`config.mk`:
```
export PLATFORM = ihp-sg13g2
export DESIGN_NAME = uart_rx_fifo
export DESIGN_NICKNAME = d
export VERILOG_FILES = /design/src/rtl/uart_rx_fifo.sv
export SDC_FILE = /design/constraint.sdc
export NUM_CORES = 1
export LEC_CHECK = 0
export BUFFER_PORTS_ARGS = -buffer_cell sg13g2_buf_2
export CAP_MARGIN = 20
export CORE_MARGIN = 20
export CORE_UTILIZATION = 44
export CTS_CLUSTER_DIAMETER = 80
export DETAILED_ROUTE_END_ITERATION = 16
export SYNTH_ARGS = -nofsm -noshare
export SYNTH_HDL_FRONTEND = slang
export SYNTH_SLANG_ARGS = --single-unit
```
`constraint.sdc`:
```
create_clock -name i_clk -period 3 [get_ports i_clk]
set_clock_uncertainty 0.2 [all_clocks]
set_input_delay 0.15 -clock i_clk [delete_from_list [all_inputs] [get_ports i_clk]]
set_output_delay 0.15 -clock i_clk [all_outputs]
set_load 0.03 [all_outputs]
```
`src/rtl/uart_rx_fifo.sv`:
```
// Receive buffer behind uart_rx: captures each o_rx_dv byte into a
// DEPTH-entry FIFO and presents it on a first-word-fall-through read port.
// Reports the fill level, full and almost-full flags, and a sticky overrun
// flag that records bytes dropped while the FIFO was full.
module uart_rx_fifo #(
    parameter int DATA_WIDTH   = 8,
    parameter int DEPTH        = 16,
    parameter int AFULL_THRESH = 12
) (
    input  logic                       i_clk,
    input  logic                       i_rstn,
    input  logic                       i_rx_dv,
    input  logic [DATA_WIDTH-1:0]      i_rx_byte,
    output logic [DATA_WIDTH-1:0]      o_rd_data,
    output logic                       o_rd_valid,
    input  logic                       i_rd_ready,
    output logic [$clog2(DEPTH):0]     o_level,
    output logic                       o_full,
    output logic                       o_almost_full,
    output logic                       o_overrun,
    input  logic                       i_clr_overrun
);

    localparam int AW = $clog2(DEPTH);
    localparam int LW = AW + 1;

    logic [DATA_WIDTH-1:0] mem [DEPTH];
    logic [AW-1:0]         wr_ptr;
    logic [AW-1:0]         rd_ptr;
    logic [LW-1:0]         level;
    logic [LW-1:0]         level_next;
    logic                  push;
    logic                  pop;
    logic                  drop;

    // Handshake decode and next fill level; a full FIFO still accepts a byte
    // when the head leaves on the same edge.
    always_comb begin
        pop        = o_rd_valid && i_rd_ready;
        push       = i_rx_dv && (!o_full || pop);
        drop       = i_rx_dv && o_full && !pop;
        level_next = level;
        case ({push, pop})
            2'b10:   level_next = level + LW'(1);
            2'b01:   level_next = level - LW'(1);
            default: level_next = level;
        endcase
    end

    // Pointers, level and status flags; flags are registered from the next
    // level so they always agree with o_level.
    always_ff @(posedge i_clk or negedge i_rstn) begin
        if (!i_rstn) begin
            wr_ptr        <= '0;
            rd_ptr        <= '0;
            level         <= '0;
            o_rd_valid    <= 1'b0;
            o_full        <= 1'b0;
            o_almost_full <= 1'b0;
        end else begin
            if (push) begin
                wr_ptr <= wr_ptr + AW'(1);
            end
            if (pop) begin
                rd_ptr <= rd_ptr + AW'(1);
            end
            level         <= level_next;
            o_rd_valid    <= (level_next != '0);
            o_full        <= (level_next == LW'(DEPTH));
            o_almost_full <= (level_next >= LW'(AFULL_THRESH));
        end
    end

    // Sticky overrun; a drop on the same edge as a clear keeps the flag set.
    always_ff @(posedge i_clk or negedge i_rstn) begin
        if (!i_rstn) begin
            o_overrun <= 1'b0;
        end else if (drop) begin
            o_overrun <= 1'b1;
        end else if (i_clr_overrun) begin
            o_overrun <= 1'b0;
        end
    end

    // Storage write; contents need no reset since valid gates the output.
    always_ff @(posedge i_clk) begin
        if (push) begin
            mem[wr_ptr] <= i_rx_byte;
        end
    end

    // Head byte falls through combinationally; forced to zero while empty so
    // the port reads 0 out of reset regardless of storage contents.
    assign o_rd_data = o_rd_valid ? mem[rd_ptr] : '0;
    assign o_level   = level;

endmodule

```
==> impl_summary.log, run 1 <==
[metrics] number of max-cap violations: 0
[metrics] Final Hold Vio Count: 0
[metrics] residual overflow from global routing: 0
[metrics] TritonCTS sink count: around 150
[metrics] R2R cell count: 5
[metrics] Placed Instance Area: around 13000 sq um
[metrics] post-route design area: between 10000 and 15000 sq um
[metrics] Die Y-Extent: just over 200 um
[metrics] Mapped Avg Cell Area: 26.2 sq um
[metrics] final critical-path required period: ~2.3 ns
[metrics] CTS tree: built
[metrics] clock slew seen by the registers of the worst setup and hold paths: 0.03 ns
[metrics] via count of the first global-routing pass: approximately 4500
[metrics] CTS HTree Levels: 5
[metrics] most frequent standard cell in the layout excluding fill and tap cells: sg13g2_dfrbpq_1
[metrics] Yosys reg bits: approximately 150
[metrics] placement-stage worst setup slack: between 1 and 1.5 ns
[metrics] biggest area consumer among synthesized cells: sg13g2_dfrbpq_1
[metrics] setup repair after global routing missed its margin: false
[metrics] Crit Path Category: reg -> out
[metrics] via count: about 4000
[metrics] commonest cells after routing, fill and taps aside: sg13g2_dfrbpq_1 (145), sg13g2_mux2_1 (130), sg13g2_tiehi (128)
[metrics] maximum number of pins on one net before global-route repair: 17
[metrics] half-perimeter wire length after placement: 13.9 mm
[metrics] cell with the most instances on the worst path: sg13g2_buf_1
[metrics] ANT nets after route: 0
[metrics] critical-path maximum fanout: 8
[metrics] cell at the slowest stage of the critical path: sg13g2_buf_1
[metrics] kind of end point of the critical path: output port
[metrics] library cells used by synthesis: 31
[metrics] clock latency at the later pin of the worst-skew pair: 0.36 ns
[metrics] area share of the largest cell type after synthesis: 0.580
[metrics] Initial DRT Pass Iterations: 4
[metrics] cell at the root of the clock tree: sg13g2_buf_8
[metrics] portion of the clock cycle consumed by the worst path in the final layout: 0.752
[metrics] data required time at the worst endpoint: ~2.7 ns
[metrics] Buffers & Inverters on Critical Path: 3
[metrics] ordered cell list for the critical path: buf_1 -> buf_1 -> mux4_1 -> a22oi_1 -> nand2_1 -> buf_2
[metrics] worst supply voltage drop on vdd: 7.03 mV
[metrics] global-route usage over all layers: 0.0642
[metrics] horizontal die dimension: ~210 um
[metrics] number of antenna violations at the first check in global routing: 0
[metrics] instance count along the most critical hold path: 1
[metrics] Cells after Synth: 467
[metrics] final worst setup slack: roughly 0.74 ns
[metrics] number of placed I/O pins: 30
[metrics] final max-slew violation count: 0
[metrics] worst max-slew margin expressed relative to the limit: 0.673
[metrics] arrival time at the worst endpoint: roughly 1.9 ns
[metrics] result of the run: finished, violations left
[metrics] sequential-to-total area share from yosys stat: 0.580
[metrics] GPL Wtd Cong: 0.465
[metrics] drt via density: approximately 5.9
[metrics] Cells after DPL: between 600 and 700
[metrics] PD cells: about 580 nW/um^2
[metrics] wire length of the first global-routing pass: ~31 mm
[metrics] total clock buffers created by CTS: between 40 and 50
[metrics] static leakage: approximately 880 nW
[metrics] post-CTS sizing: 0
[metrics] area growth from synthesis to final layout: 22.2%
[metrics] Critical Path Source Type: flop
[metrics] post-synthesis instance area: about 12000 sq um
[metrics] min-delay worst type: reg -> reg
[metrics] clock tree buffer depth: 3
[metrics] setup fix buffers added after clock tree synthesis: 0
[metrics] layout cell share with drive strength beyond 1: 0.124
[metrics] number of diodes: 0
[metrics] violations in the final reports: fanout limit
[metrics] core area: around 27000 sq um
[metrics] inserted tap cell count: 0
[metrics] average wire length per cell after detail routing: roughly 29 um
[metrics] cells taking the most area after synthesis: sg13g2_dfrbpq_1 (58%), sg13g2_mux2_1 (19%), sg13g2_mux4_1 (10%)
[metrics] Total Neg Setup Slack: 0 ns
[metrics] number of max-fanout violations in the final report: 1
[metrics] number of rows in the core area: 43
[metrics] post-route total power: a little under 9 mW
[metrics] maximum single-stage delay on the critical path: 0.39 ns
[metrics] Worst Max-Slew Pin Slew: 0.820 ns
[metrics] logic depth of the worst path, buffers included: 6
[metrics] cell family with the largest share of critical-path delay: buffers and inverters
[metrics] first-iteration detailed-routing DRC count: roughly 120
[metrics] Residual DRC: 0
[metrics] final-stage net count: 679
[metrics] synthesis warning total: 1
[metrics] Final Non-Filler Cells: about 680
[metrics] overall routed net length: 19.5 mm
[metrics] full die area: 42800 sq um
[metrics] Starting Density: 0.452
[metrics] maximum clock rate: ~0.44 GHz
[metrics] number of buffers added on ports: 29
[metrics] final setup fails: 0
==> cells by family (layout without fill, tap and decap cells) <==
logic type,count (synthesis),count (layout),synth area share
buffers and inverters,60,145,0.0434
and+or+nand+nor,58,58,0.0445
AOI/OAI and AO/OA,30,30,0.0256
other,1,128,0.000593
xor gates and xnor gates,11,11,0.0130
DFF,145,145,0.580
muxes,162,162,0.292
==> per-layer routing <==
metal	GRT usage	vias to the layer above	wire (um)
Metal1	-	2124	-
Metal2	0.155	1850	10500
Metal3	0.107	29	8900
Metal4	0	0	152
Metal5	0	-	0
==> path summary, 6_finish.rpt <==
path,start,end,slack (ns)
max in group asynchronous,i_rstn,wr_ptr[1],1.92
worst max-delay path,rd_ptr[0],o_rd_data[0],0.74
worst min register to register,rd_ptr[3],rd_ptr[3],0.10
worst min-delay path,rd_ptr[3],rd_ptr[3],0.10
min in group asynchronous,i_rstn,o_almost_full,0.16
worst max register to register,o_rd_valid,mem[11][5],1.02
==> registers in the layout, indices dropped and copies added, names as in the netlist <==
name and cells:
wr_ptr 4, o_level 5, o_almost_full 1, o_rd_valid 1, o_full 1, rd_ptr 4, mem 128, o_overrun 1
==> stage by stage <==
step           utilization  hold slack [ns]
4_1_cts              0.552            0.104
3_5_place_dp         0.486           0.0837
6_report             0.552            0.104
2_1_floorplan            -           0.0313
5_1_grt              0.552            0.124
3_3_place_gp         0.486           0.0782
==> synth_stat cells, drive strengths merged <==
master  count
a21o        1
a21oi       2
a22oi      17
and2        2
and3        4
and4        1
buf        50
dfrbpq    145
inv        10
mux2      130
mux4       32
nand2      20
nand2b      2
nand3       7
nand3b      2
nand4       2
nor2        4
nor2b       5
nor3        7
o21ai      10
or2         1
or4         1
tiehi       1
xnor2      10
xor2        1
==> cell type report <==
type                            count  area [sq um]
Clock buffer                       49          1500
Clock inverter                     15          81.6
Fill cell                        1348         12100
Inverter                           10          54.4
Multi-Input combinational cell    261          4600
Sequential cell                   145          7100
Tie cell                          128           929
Timing Repair Buffer               71           686
==> power breakdown <==
| part | internal (mW) | switching [mW] |
|---|---|---|
| Combinational | 1.22 | 0.890 |
| Sequential | 3.88 | 0.374 |
| Clock | 1.59 | 0.680 |
==> timing repair <==
action / 4_1_cts / 5_1_grt
endpoints found under the hold margin: 119 / 0
hold buffers: 13 / 0
endpoints found under the setup margin: 0 / 0
Note: power is estimated with default switching activity, not from simulation.
==> run 2, diff against run 1 <==
Clock period 3 ns to 2.1 ns, I/O delays scaled along.
==> impl_summary.log, run 2 (synthesis gave the netlist of run 1 again) <==
[metrics] area growth from synthesis to final layout: 23.4%
[metrics] number of placed I/O pins: 30 (unchanged)
[metrics] commonest cells after routing, fill and taps aside: sg13g2_dfrbpq_1 (145), sg13g2_mux2_1 (130), sg13g2_tiehi (128)
[metrics] inserted tap cell count: 0 (unchanged)
[metrics] clock slew seen by the registers of the worst setup and hold paths: 0.03 ns (about the same)
[metrics] PD cells: 821 nW/um^2 (+42%)
[metrics] drt via density: 5.80 (-1.6%)
[metrics] average wire length per cell after detail routing: 28.9 um (+0.55%)
[metrics] maximum clock rate: 0.509 GHz
[metrics] TritonCTS sink count: 145 (unchanged)
[metrics] full die area: 42800 sq um (unchanged)
[metrics] portion of the clock cycle consumed by the worst path in the final layout: 0.935
[metrics] Total Neg Setup Slack: 0 ns (unchanged)
[metrics] final max-slew violation count: 0 (unchanged)
[metrics] via count: 4026 (+0.57%)
[metrics] Initial DRT Pass Iterations: 4 (unchanged)
[metrics] Starting Density: 0.452 (unchanged)
[metrics] min-delay worst type: in -> async
[metrics] maximum single-stage delay on the critical path: 0.28 ns (-0.11 ns)
[metrics] crit path launch: rd_ptr[0]
[metrics] Crit Path Category: reg -> out
[metrics] Placed Instance Area: 13300 sq um (+1.0%)
[metrics] worst supply voltage drop on vdd: 5.91 mV (-16%)
[metrics] critical-path maximum fanout: 8 (unchanged)
[metrics] cell at the slowest stage of the critical path: sg13g2_dfrbpq_1
[metrics] Critical Path Source Type: flop
[metrics] flip-flop count of the largest register, all copies and words added: 128 (unchanged)
[metrics] horizontal die dimension: 207 um (unchanged)
[metrics] Die Y-Extent: 207 um (unchanged)
[metrics] ANT nets after route: 0 (unchanged)
[metrics] first-iteration detailed-routing DRC count: 134 (+8.1%)
[metrics] via count of the first global-routing pass: 4567 (+1.1%)
[metrics] number of diodes: 0 (unchanged)
[metrics] overall routed net length: 20.1 mm (+2.8%)
[metrics] number of buffers added on ports: 29 (unchanged)
[metrics] CTS tree: built
[metrics] worst max-slew margin expressed relative to the limit: 0.813 (+0.140)
[metrics] Worst Max-Slew Pin Slew: 0.470 ns (-0.351 ns)
[metrics] setup repair after global routing missed its margin: false
[metrics] setup fix buffers added after clock tree synthesis: 0 (unchanged)
[metrics] number of rows in the core area: 43 (unchanged)
[metrics] global-route usage over all layers: 0.0660 (+0.00182)
[metrics] number of antenna violations at the first check in global routing: 0 (unchanged)
[metrics] fill count: 1362 (+1.0%)
[metrics] half-perimeter wire length after placement: 14.5 mm (+4.3%)
[metrics] total clock buffers created by CTS: 49 (unchanged)
[metrics] cell at the root of the clock tree: sg13g2_buf_8
[metrics] violations in the final reports: fanout limit
[metrics] placement-stage worst setup slack: 0.377 ns (-0.635 ns)
[metrics] number of max-fanout violations in the final report: 1 (unchanged)
[metrics] residual overflow from global routing: 0 (unchanged)
[metrics] number of max-cap violations: 0 (unchanged)
[metrics] final-stage net count: 694 (+2.2%)
[metrics] data required time at the worst endpoint: 1.79 ns (-0.86 ns)
[metrics] kind of end point of the critical path: output port
[metrics] ordered cell list for the critical path: buf_2 -> buf_1 -> mux4_1 -> a22oi_1 -> nand2_1 -> buf_2
[metrics] most frequent standard cell in the layout excluding fill and tap cells: sg13g2_dfrbpq_1
[metrics] core area: 27100 sq um (unchanged)
[metrics] GPL Wtd Cong: 0.465 (about the same)
[metrics] CTS HTree Levels: 5 (unchanged)
[metrics] final worst setup slack: 0.136 ns (-0.609 ns)
[metrics] Final Hold Vio Count: 0 (unchanged)
[metrics] reg2reg start: o_rd_valid
[metrics] static leakage: 865 nW (-1.3%)
[metrics] result of the run: finished, violations left
[metrics] clock tree buffer depth: 3 (unchanged)
[metrics] final setup fails: 0 (unchanged)
[metrics] final standard cell utilization of the core: 0.558 (+0.00550)
[metrics] layout cell share with drive strength beyond 1: 0.130 (+0.00597)
[metrics] wire length of the first global-routing pass: 32.0 mm (+3.5%)
[metrics] clock latency at the later pin of the worst-skew pair: 0.37 ns (about the same)
[metrics] Residual DRC: 0 (unchanged)
[metrics] register bank with the most flops: mem
[metrics] cell with the most instances on the worst path: sg13g2_buf_2
[metrics] arrival time at the worst endpoint: 1.66 ns (-0.25 ns)
[metrics] maximum number of pins on one net before global-route repair: 17 (unchanged)
[metrics] post-route design area: 15100 sq um (+1.0%)
[metrics] final critical-path required period: 1.96 ns
run 2: cell types whose count changed in the layout (fill, tap and decap cells not counted):
cell	delta
sg13g2_buf_4	+1
sg13g2_buf_8	+1
sg13g2_buf_2	+4
sg13g2_buf_1	+8
sg13g2_dlygate4sd3_1	+1
run 2: worst paths after layout:
check                                to  slack (ns)  depth (start not counted)
max                        o_rd_data[4]        0.14                          6
min                          o_level[4]        0.11                          2
max reg2reg                   mem[7][6]        0.40                          6
min reg2reg                   mem[0][6]        0.12                          1
max in group asynchronous     rd_ptr[3]        1.07                          4
min in group i_clk            mem[0][6]        0.12                          1
run 2: worst max-delay path: cells and delay by family, from the launching register on:
| family | cells | cell delay [ns] |
|---|---|---|
| buffers and inverters | 3 | 0.57 |
| AO/OA/AOI/OAI | 1 | 0.11 |
| AND/OR/NAND/NOR | 1 | 0.08 |
| multiplexers | 1 | 0.26 |
| flip-flops | 1 | 0.28 |
run 2: report_power, final:
part | switching (mW) | internal, mW
Combinational | 1.26 | 1.77
Sequential | 0.548 | 5.55
Clock | 0.990 | 2.28
run 2: stage by stage:
stage / hold slack (ns) / cells / power [mW]
floorplan: -0.0137 / 594 / 8.37
global placement: 0.0479 / 616 / 9.08
detailed placement: 0.0482 / 616 / 9.17
CTS: 0.0950 / 694 / 12.5
global route: 0.114 / 694 / 12.9
finish: 0.110 / 694 / 12.4
run 2: metal layers:
metal   share of wire  vias up  global-route usage  routed length [um]
Metal1              -     2150                   -                   -
Metal2           0.55     1847               0.166               11100
Metal3           0.44       25               0.105                8820
Metal4         0.0054        4                   0                 109
Metal5        0.00090        -                   0                  18
run 2: area by class of cell:
class | count | area (sq um) | area share
Timing Repair Buffer | 86 | 835 | 0.0553
Clock inverter | 15 | 81.6 | 0.00541
Sequential cell | 145 | 7100 | 0.470
Clock buffer | 49 | 1500 | 0.0996
Multi-Input combinational cell | 261 | 4600 | 0.304
Tie cell | 128 | 929 | 0.0615
Inverter | 10 | 54.4 | 0.00360
run 2: timing repair:
action,in CTS,in global routing
resized for setup,0,0
hold buffers,14,0
hold endpoints to repair,129,0
setup endpoints to repair,0,0
==> run 3, diff against run 2 <==
Settings changed: ABC_AREA set to 1.
==> impl_summary.log, run 3 <==
[metrics] final-stage net count: 1037 (+49%)
[metrics] final max-slew violation count: 0 (unchanged)
[metrics] instance count along the most critical hold path: 2
[metrics] Metal2 track demand over resource in global routing: 0.189 (+0.0225)
[metrics] leading register cell type out of synthesis: sg13g2_dfrbpq_1
[metrics] result of the run: finished, violations left
[metrics] via count: 5886 (+46%)
[metrics] worst hold-check slack: 0.0852 ns (-0.0248 ns)
[metrics] most repeated cell in the gate-level netlist after synthesis: sg13g2_nand2_1
[metrics] setup repair after global routing missed its margin: false
[metrics] TritonCTS sink count: 145 (unchanged)
[metrics] final critical-path required period: 1.95 ns (-0.0182 ns)
[metrics] biggest area consumer among synthesized cells: sg13g2_dfrbpq_1
[metrics] cell at the slowest stage of the critical path: sg13g2_dfrbpq_1
[metrics] average wire length per cell after detail routing: 24.5 um (-15%)
[metrics] setup fix buffers added after clock tree synthesis: 0 (unchanged)
[metrics] Worst Max-Slew Pin Slew: 0.368 ns (-0.102 ns)
[metrics] post-synthesis instance area: 12600 sq um (+2.6%)
[metrics] flip-flop count of the largest register, all copies and words added: 128 (unchanged)
[metrics] number of placed I/O pins: 30 (unchanged)
[metrics] R2R cell count: 10 (+4)
[metrics] Metal4 track demand over resource: 0.00331 (+0.00331)
[metrics] data required time at the worst endpoint: 1.79 ns (about the same)
[metrics] Critical Path Source Type: flop
[metrics] Commonest cells post-synth: sg13g2_nand2_1 (167), sg13g2_dfrbpq_1 (145), sg13g2_o21ai_1 (131), sg13g2_nand3_1 (84), sg13g2_nand2b_1 (65)
[metrics] reg2reg start: o_rd_valid
[metrics] cell at the root of the clock tree: sg13g2_buf_8
[metrics] clock latency at the later pin of the worst-skew pair: 0.37 ns (about the same)
[metrics] total clock buffers created by CTS: 49 (unchanged)
[metrics] GPL Wtd Cong: 0.472 (+1.6%)
[metrics] maximum number of pins on one net before global-route repair: 17 (unchanged)
[metrics] full die area: 43600 sq um (+2.1%)
[metrics] post-route total power: 12.5 mW (+0.74%)
[metrics] number of rows in the core area: 43 (unchanged)
[metrics] final setup fails: 0 (unchanged)
[metrics] maximum clock rate: 0.514 GHz (+0.94%)
[metrics] Starting Density: 0.458 (+0.00638)
[metrics] Buffers & Inverters on Critical Path: 5 (+2)
[metrics] Hold Crit Start: mem[1][4]
[metrics] Crit Path Category: reg -> out
[metrics] most frequent standard cell in the layout excluding fill and tap cells: sg13g2_nand2_1
[metrics] most used routing layer in global routing: Metal2
[metrics] setup slack, reg-to-reg: 0.34 ns (-0.06 ns)
[metrics] end point of the worst hold path: mem[1][4]
[metrics] synthesis warning total: 1 (unchanged)
[metrics] Final Hold Vio Count: 0 (unchanged)
[metrics] Final Non-Filler Cells: 1037 (+49%)
[metrics] register bank with the most flops: mem
[metrics] arrival time at the worst endpoint: 1.64 ns (-0.02 ns)
[metrics] capture point of the worst reg-to-reg path: o_full
[metrics] library cells used by synthesis: 27 (-13%)
[metrics] PD cells: 797 nW/um^2 (-3.0%)
[metrics] core area: 27400 sq um (+1.2%)
[metrics] layout cell share with drive strength beyond 1: 0.112 (-0.0178)
[metrics] Mapped Avg Cell Area: 16.3 sq um (-38%)
[metrics] number of antenna violations at the first check in global routing: 0 (unchanged)
[metrics] number of buffers added on ports: 29 (unchanged)
[metrics] Initial DRT Pass Iterations: 5 (+1)
[metrics] global-route usage over all layers: 0.0792 (+0.0132)
[metrics] min-delay worst type: reg -> reg
[metrics] Die Y-Extent: 209 um (+1.0%)
[metrics] cell family with the largest share of critical-path delay: buffers and inverters
[metrics] first-iteration detailed-routing DRC count: 270 (+100%)
[metrics] residual overflow from global routing: 0 (unchanged)
[metrics] sequential-to-total area share from yosys stat: 0.566 (-0.0146)
[metrics] number of max-cap violations: 0 (unchanged)
[metrics] overall routed net length: 25.4 mm (+27%)
[metrics] final standard cell utilization of the core: 0.573 (+0.0146)
[metrics] half-perimeter wire length after placement: 19.2 mm (+32%)
[metrics] drt via density: 5.68 (-2.2%)
[metrics] worst supply voltage drop on vdd: 15.4 mV (+160%)
[metrics] portion of the clock cycle consumed by the worst path in the final layout: 0.927 (-0.00867)
[metrics] critical-path maximum fanout: 8 (unchanged)
[metrics] CTS HTree Levels: 5 (unchanged)
[metrics] maximum single-stage delay on the critical path: 0.18 ns (-0.10 ns)
[metrics] wire length of the first global-routing pass: 39.8 mm (+24%)
[metrics] static leakage: 822 nW (-5.0%)
[metrics] Residual DRC: 0 (unchanged)
[metrics] commonest cells after routing, fill and taps aside: sg13g2_nand2_1 (167), sg13g2_dfrbpq_1 (144), sg13g2_o21ai_1 (131)
[metrics] violations in the final reports: fanout limit
[metrics] inserted tap cell count: 0 (unchanged)
[metrics] cells taking the most area after synthesis: sg13g2_dfrbpq_1 (57%), sg13g2_nand2_1 (9.7%), sg13g2_o21ai_1 (9.5%)
[metrics] Total Neg Setup Slack: 0 ns (unchanged)
[metrics] Yosys reg bits: 145 (unchanged)
[metrics] number of diodes: 0 (unchanged)
[metrics] ordered cell list for the critical path: inv_1 -> nor2_2 -> buf_4 -> buf_2 -> buf_1 -> a21oi_1 -> nand3_1 -> nand3_1 -> a21oi_1 -> buf_2
[metrics] global-route Metal3 utilization: 0.131 (+0.0266)
[metrics] CTS tree: built
[metrics] number of max-fanout violations in the final report: 1 (unchanged)
[metrics] clock tree buffer depth: 3 (unchanged)
[metrics] worst max-slew margin expressed relative to the limit: 0.853 (+0.0406)
[metrics] clock slew seen by the registers of the worst setup and hold paths: 0.03 ns (about the same)
[metrics] Cells after DPL: 960 (+56%)
[metrics] ANT nets after route: 0 (unchanged)
[metrics] Cells after Synth: 770 (+65%)
[metrics] area share of the largest cell type after synthesis: 0.566 (-0.0146)
[metrics] area growth from synthesis to final layout: 24.9%
[metrics] horizontal die dimension: 209 um (+1.0%)
[metrics] via count of the first global-routing pass: 6012 (+32%)
[metrics] kind of end point of the critical path: output port
run 3: cell count changes in the layout (fill, tap and decap cells not counted), sizes merged, moves of 32 or more:
cell and delta:
buf +37, nand2 +167, mux2 -129, o21ai +121, nand3 +77, mux4 -32, nand2b +63
run 3: worst max-delay path by stage:
stage	endpoint	cells after the start	start
CTS	o_rd_data[1]	9	rd_ptr[0]
detailed placement	o_full	10	o_rd_valid
global placement	o_rd_data[5]	9	rd_ptr[0]
finish	o_rd_data[7]	10	rd_ptr[1]
global route	o_rd_data[5]	9	rd_ptr[0]
floorplan	mem[7][7]	8	o_rd_valid
run 3: what timing repair did:
action | CTS | global route
endpoints found under the hold margin | 79 | 0
resized for setup | 2 | 6
setup endpoints to repair | 5 | 8
hold buffers | 13 | 0
run 3: power breakdown:
group	internal (mW)	switching (mW)
combinational	1.24	1.96
sequential	5.50	0.510
clock	2.28	0.994
total	9.02	3.47
run 3: cell families (layout without fill, tap and decap cells):
| kind of cell | after synthesis | after routing | synth area share |
|---|---|---|---|
| AND/OR/NAND/NOR | 358 | 358 | 0.238 |
| AO/OA/AOI/OAI | 178 | 178 | 0.132 |
| flip-flops | 145 | 145 | 0.566 |
| buffers and inverters | 79 | 219 | 0.0520 |
| XOR/XNOR | 8 | 8 | 0.00925 |
| other | 1 | 128 | 0.000578 |
| multiplexers | 1 | 1 | 0.00145 |
run 3: final cells by class:
class,instances,area [sq um]
Multi-Input combinational cell,545,4800
Clock buffer,49,1500
Timing Repair Buffer,122,1070
Sequential cell,145,7110
Tie cell,128,929
Fill cell,1511,11700
Clock inverter,15,81.6
Inverter,33,189
run 3: per-stage QoR:
step | instance area (sq um) | worst slack [ns]
floorplan | 13500 | 0.658
global placement | 13900 | 0.411
detailed placement | 13900 | 0.362
CTS | 15700 | 0.0239
global route | 15700 | 0.0122
finish | 15700 | 0.154
run 3: worst reg2reg max path, stage by stage, from the launching register on:
cell	delay (ns)
sg13g2_dfrbpq_1	0.24
sg13g2_nand3_1	0.35
sg13g2_nand2_1	0.18
sg13g2_a21oi_2	0.12
sg13g2_nor2b_2	0.09
sg13g2_nand2_1	0.08
sg13g2_nand2_1	0.06
sg13g2_nand2_1	0.08
sg13g2_nand2_1	0.04
sg13g2_nand2_1	0.11
sg13g2_nor2_1	0.09
run 3: layer usage:
metal | up-vias | routed length [um] | part of all wire
Metal3 | 146 | 11400 | 0.45
Metal4 | 0 | 1000 | 0.040
Metal2 | 2657 | 13000 | 0.51
Metal1 | 3083 | - | -
Metal5 | - | 0 | 0
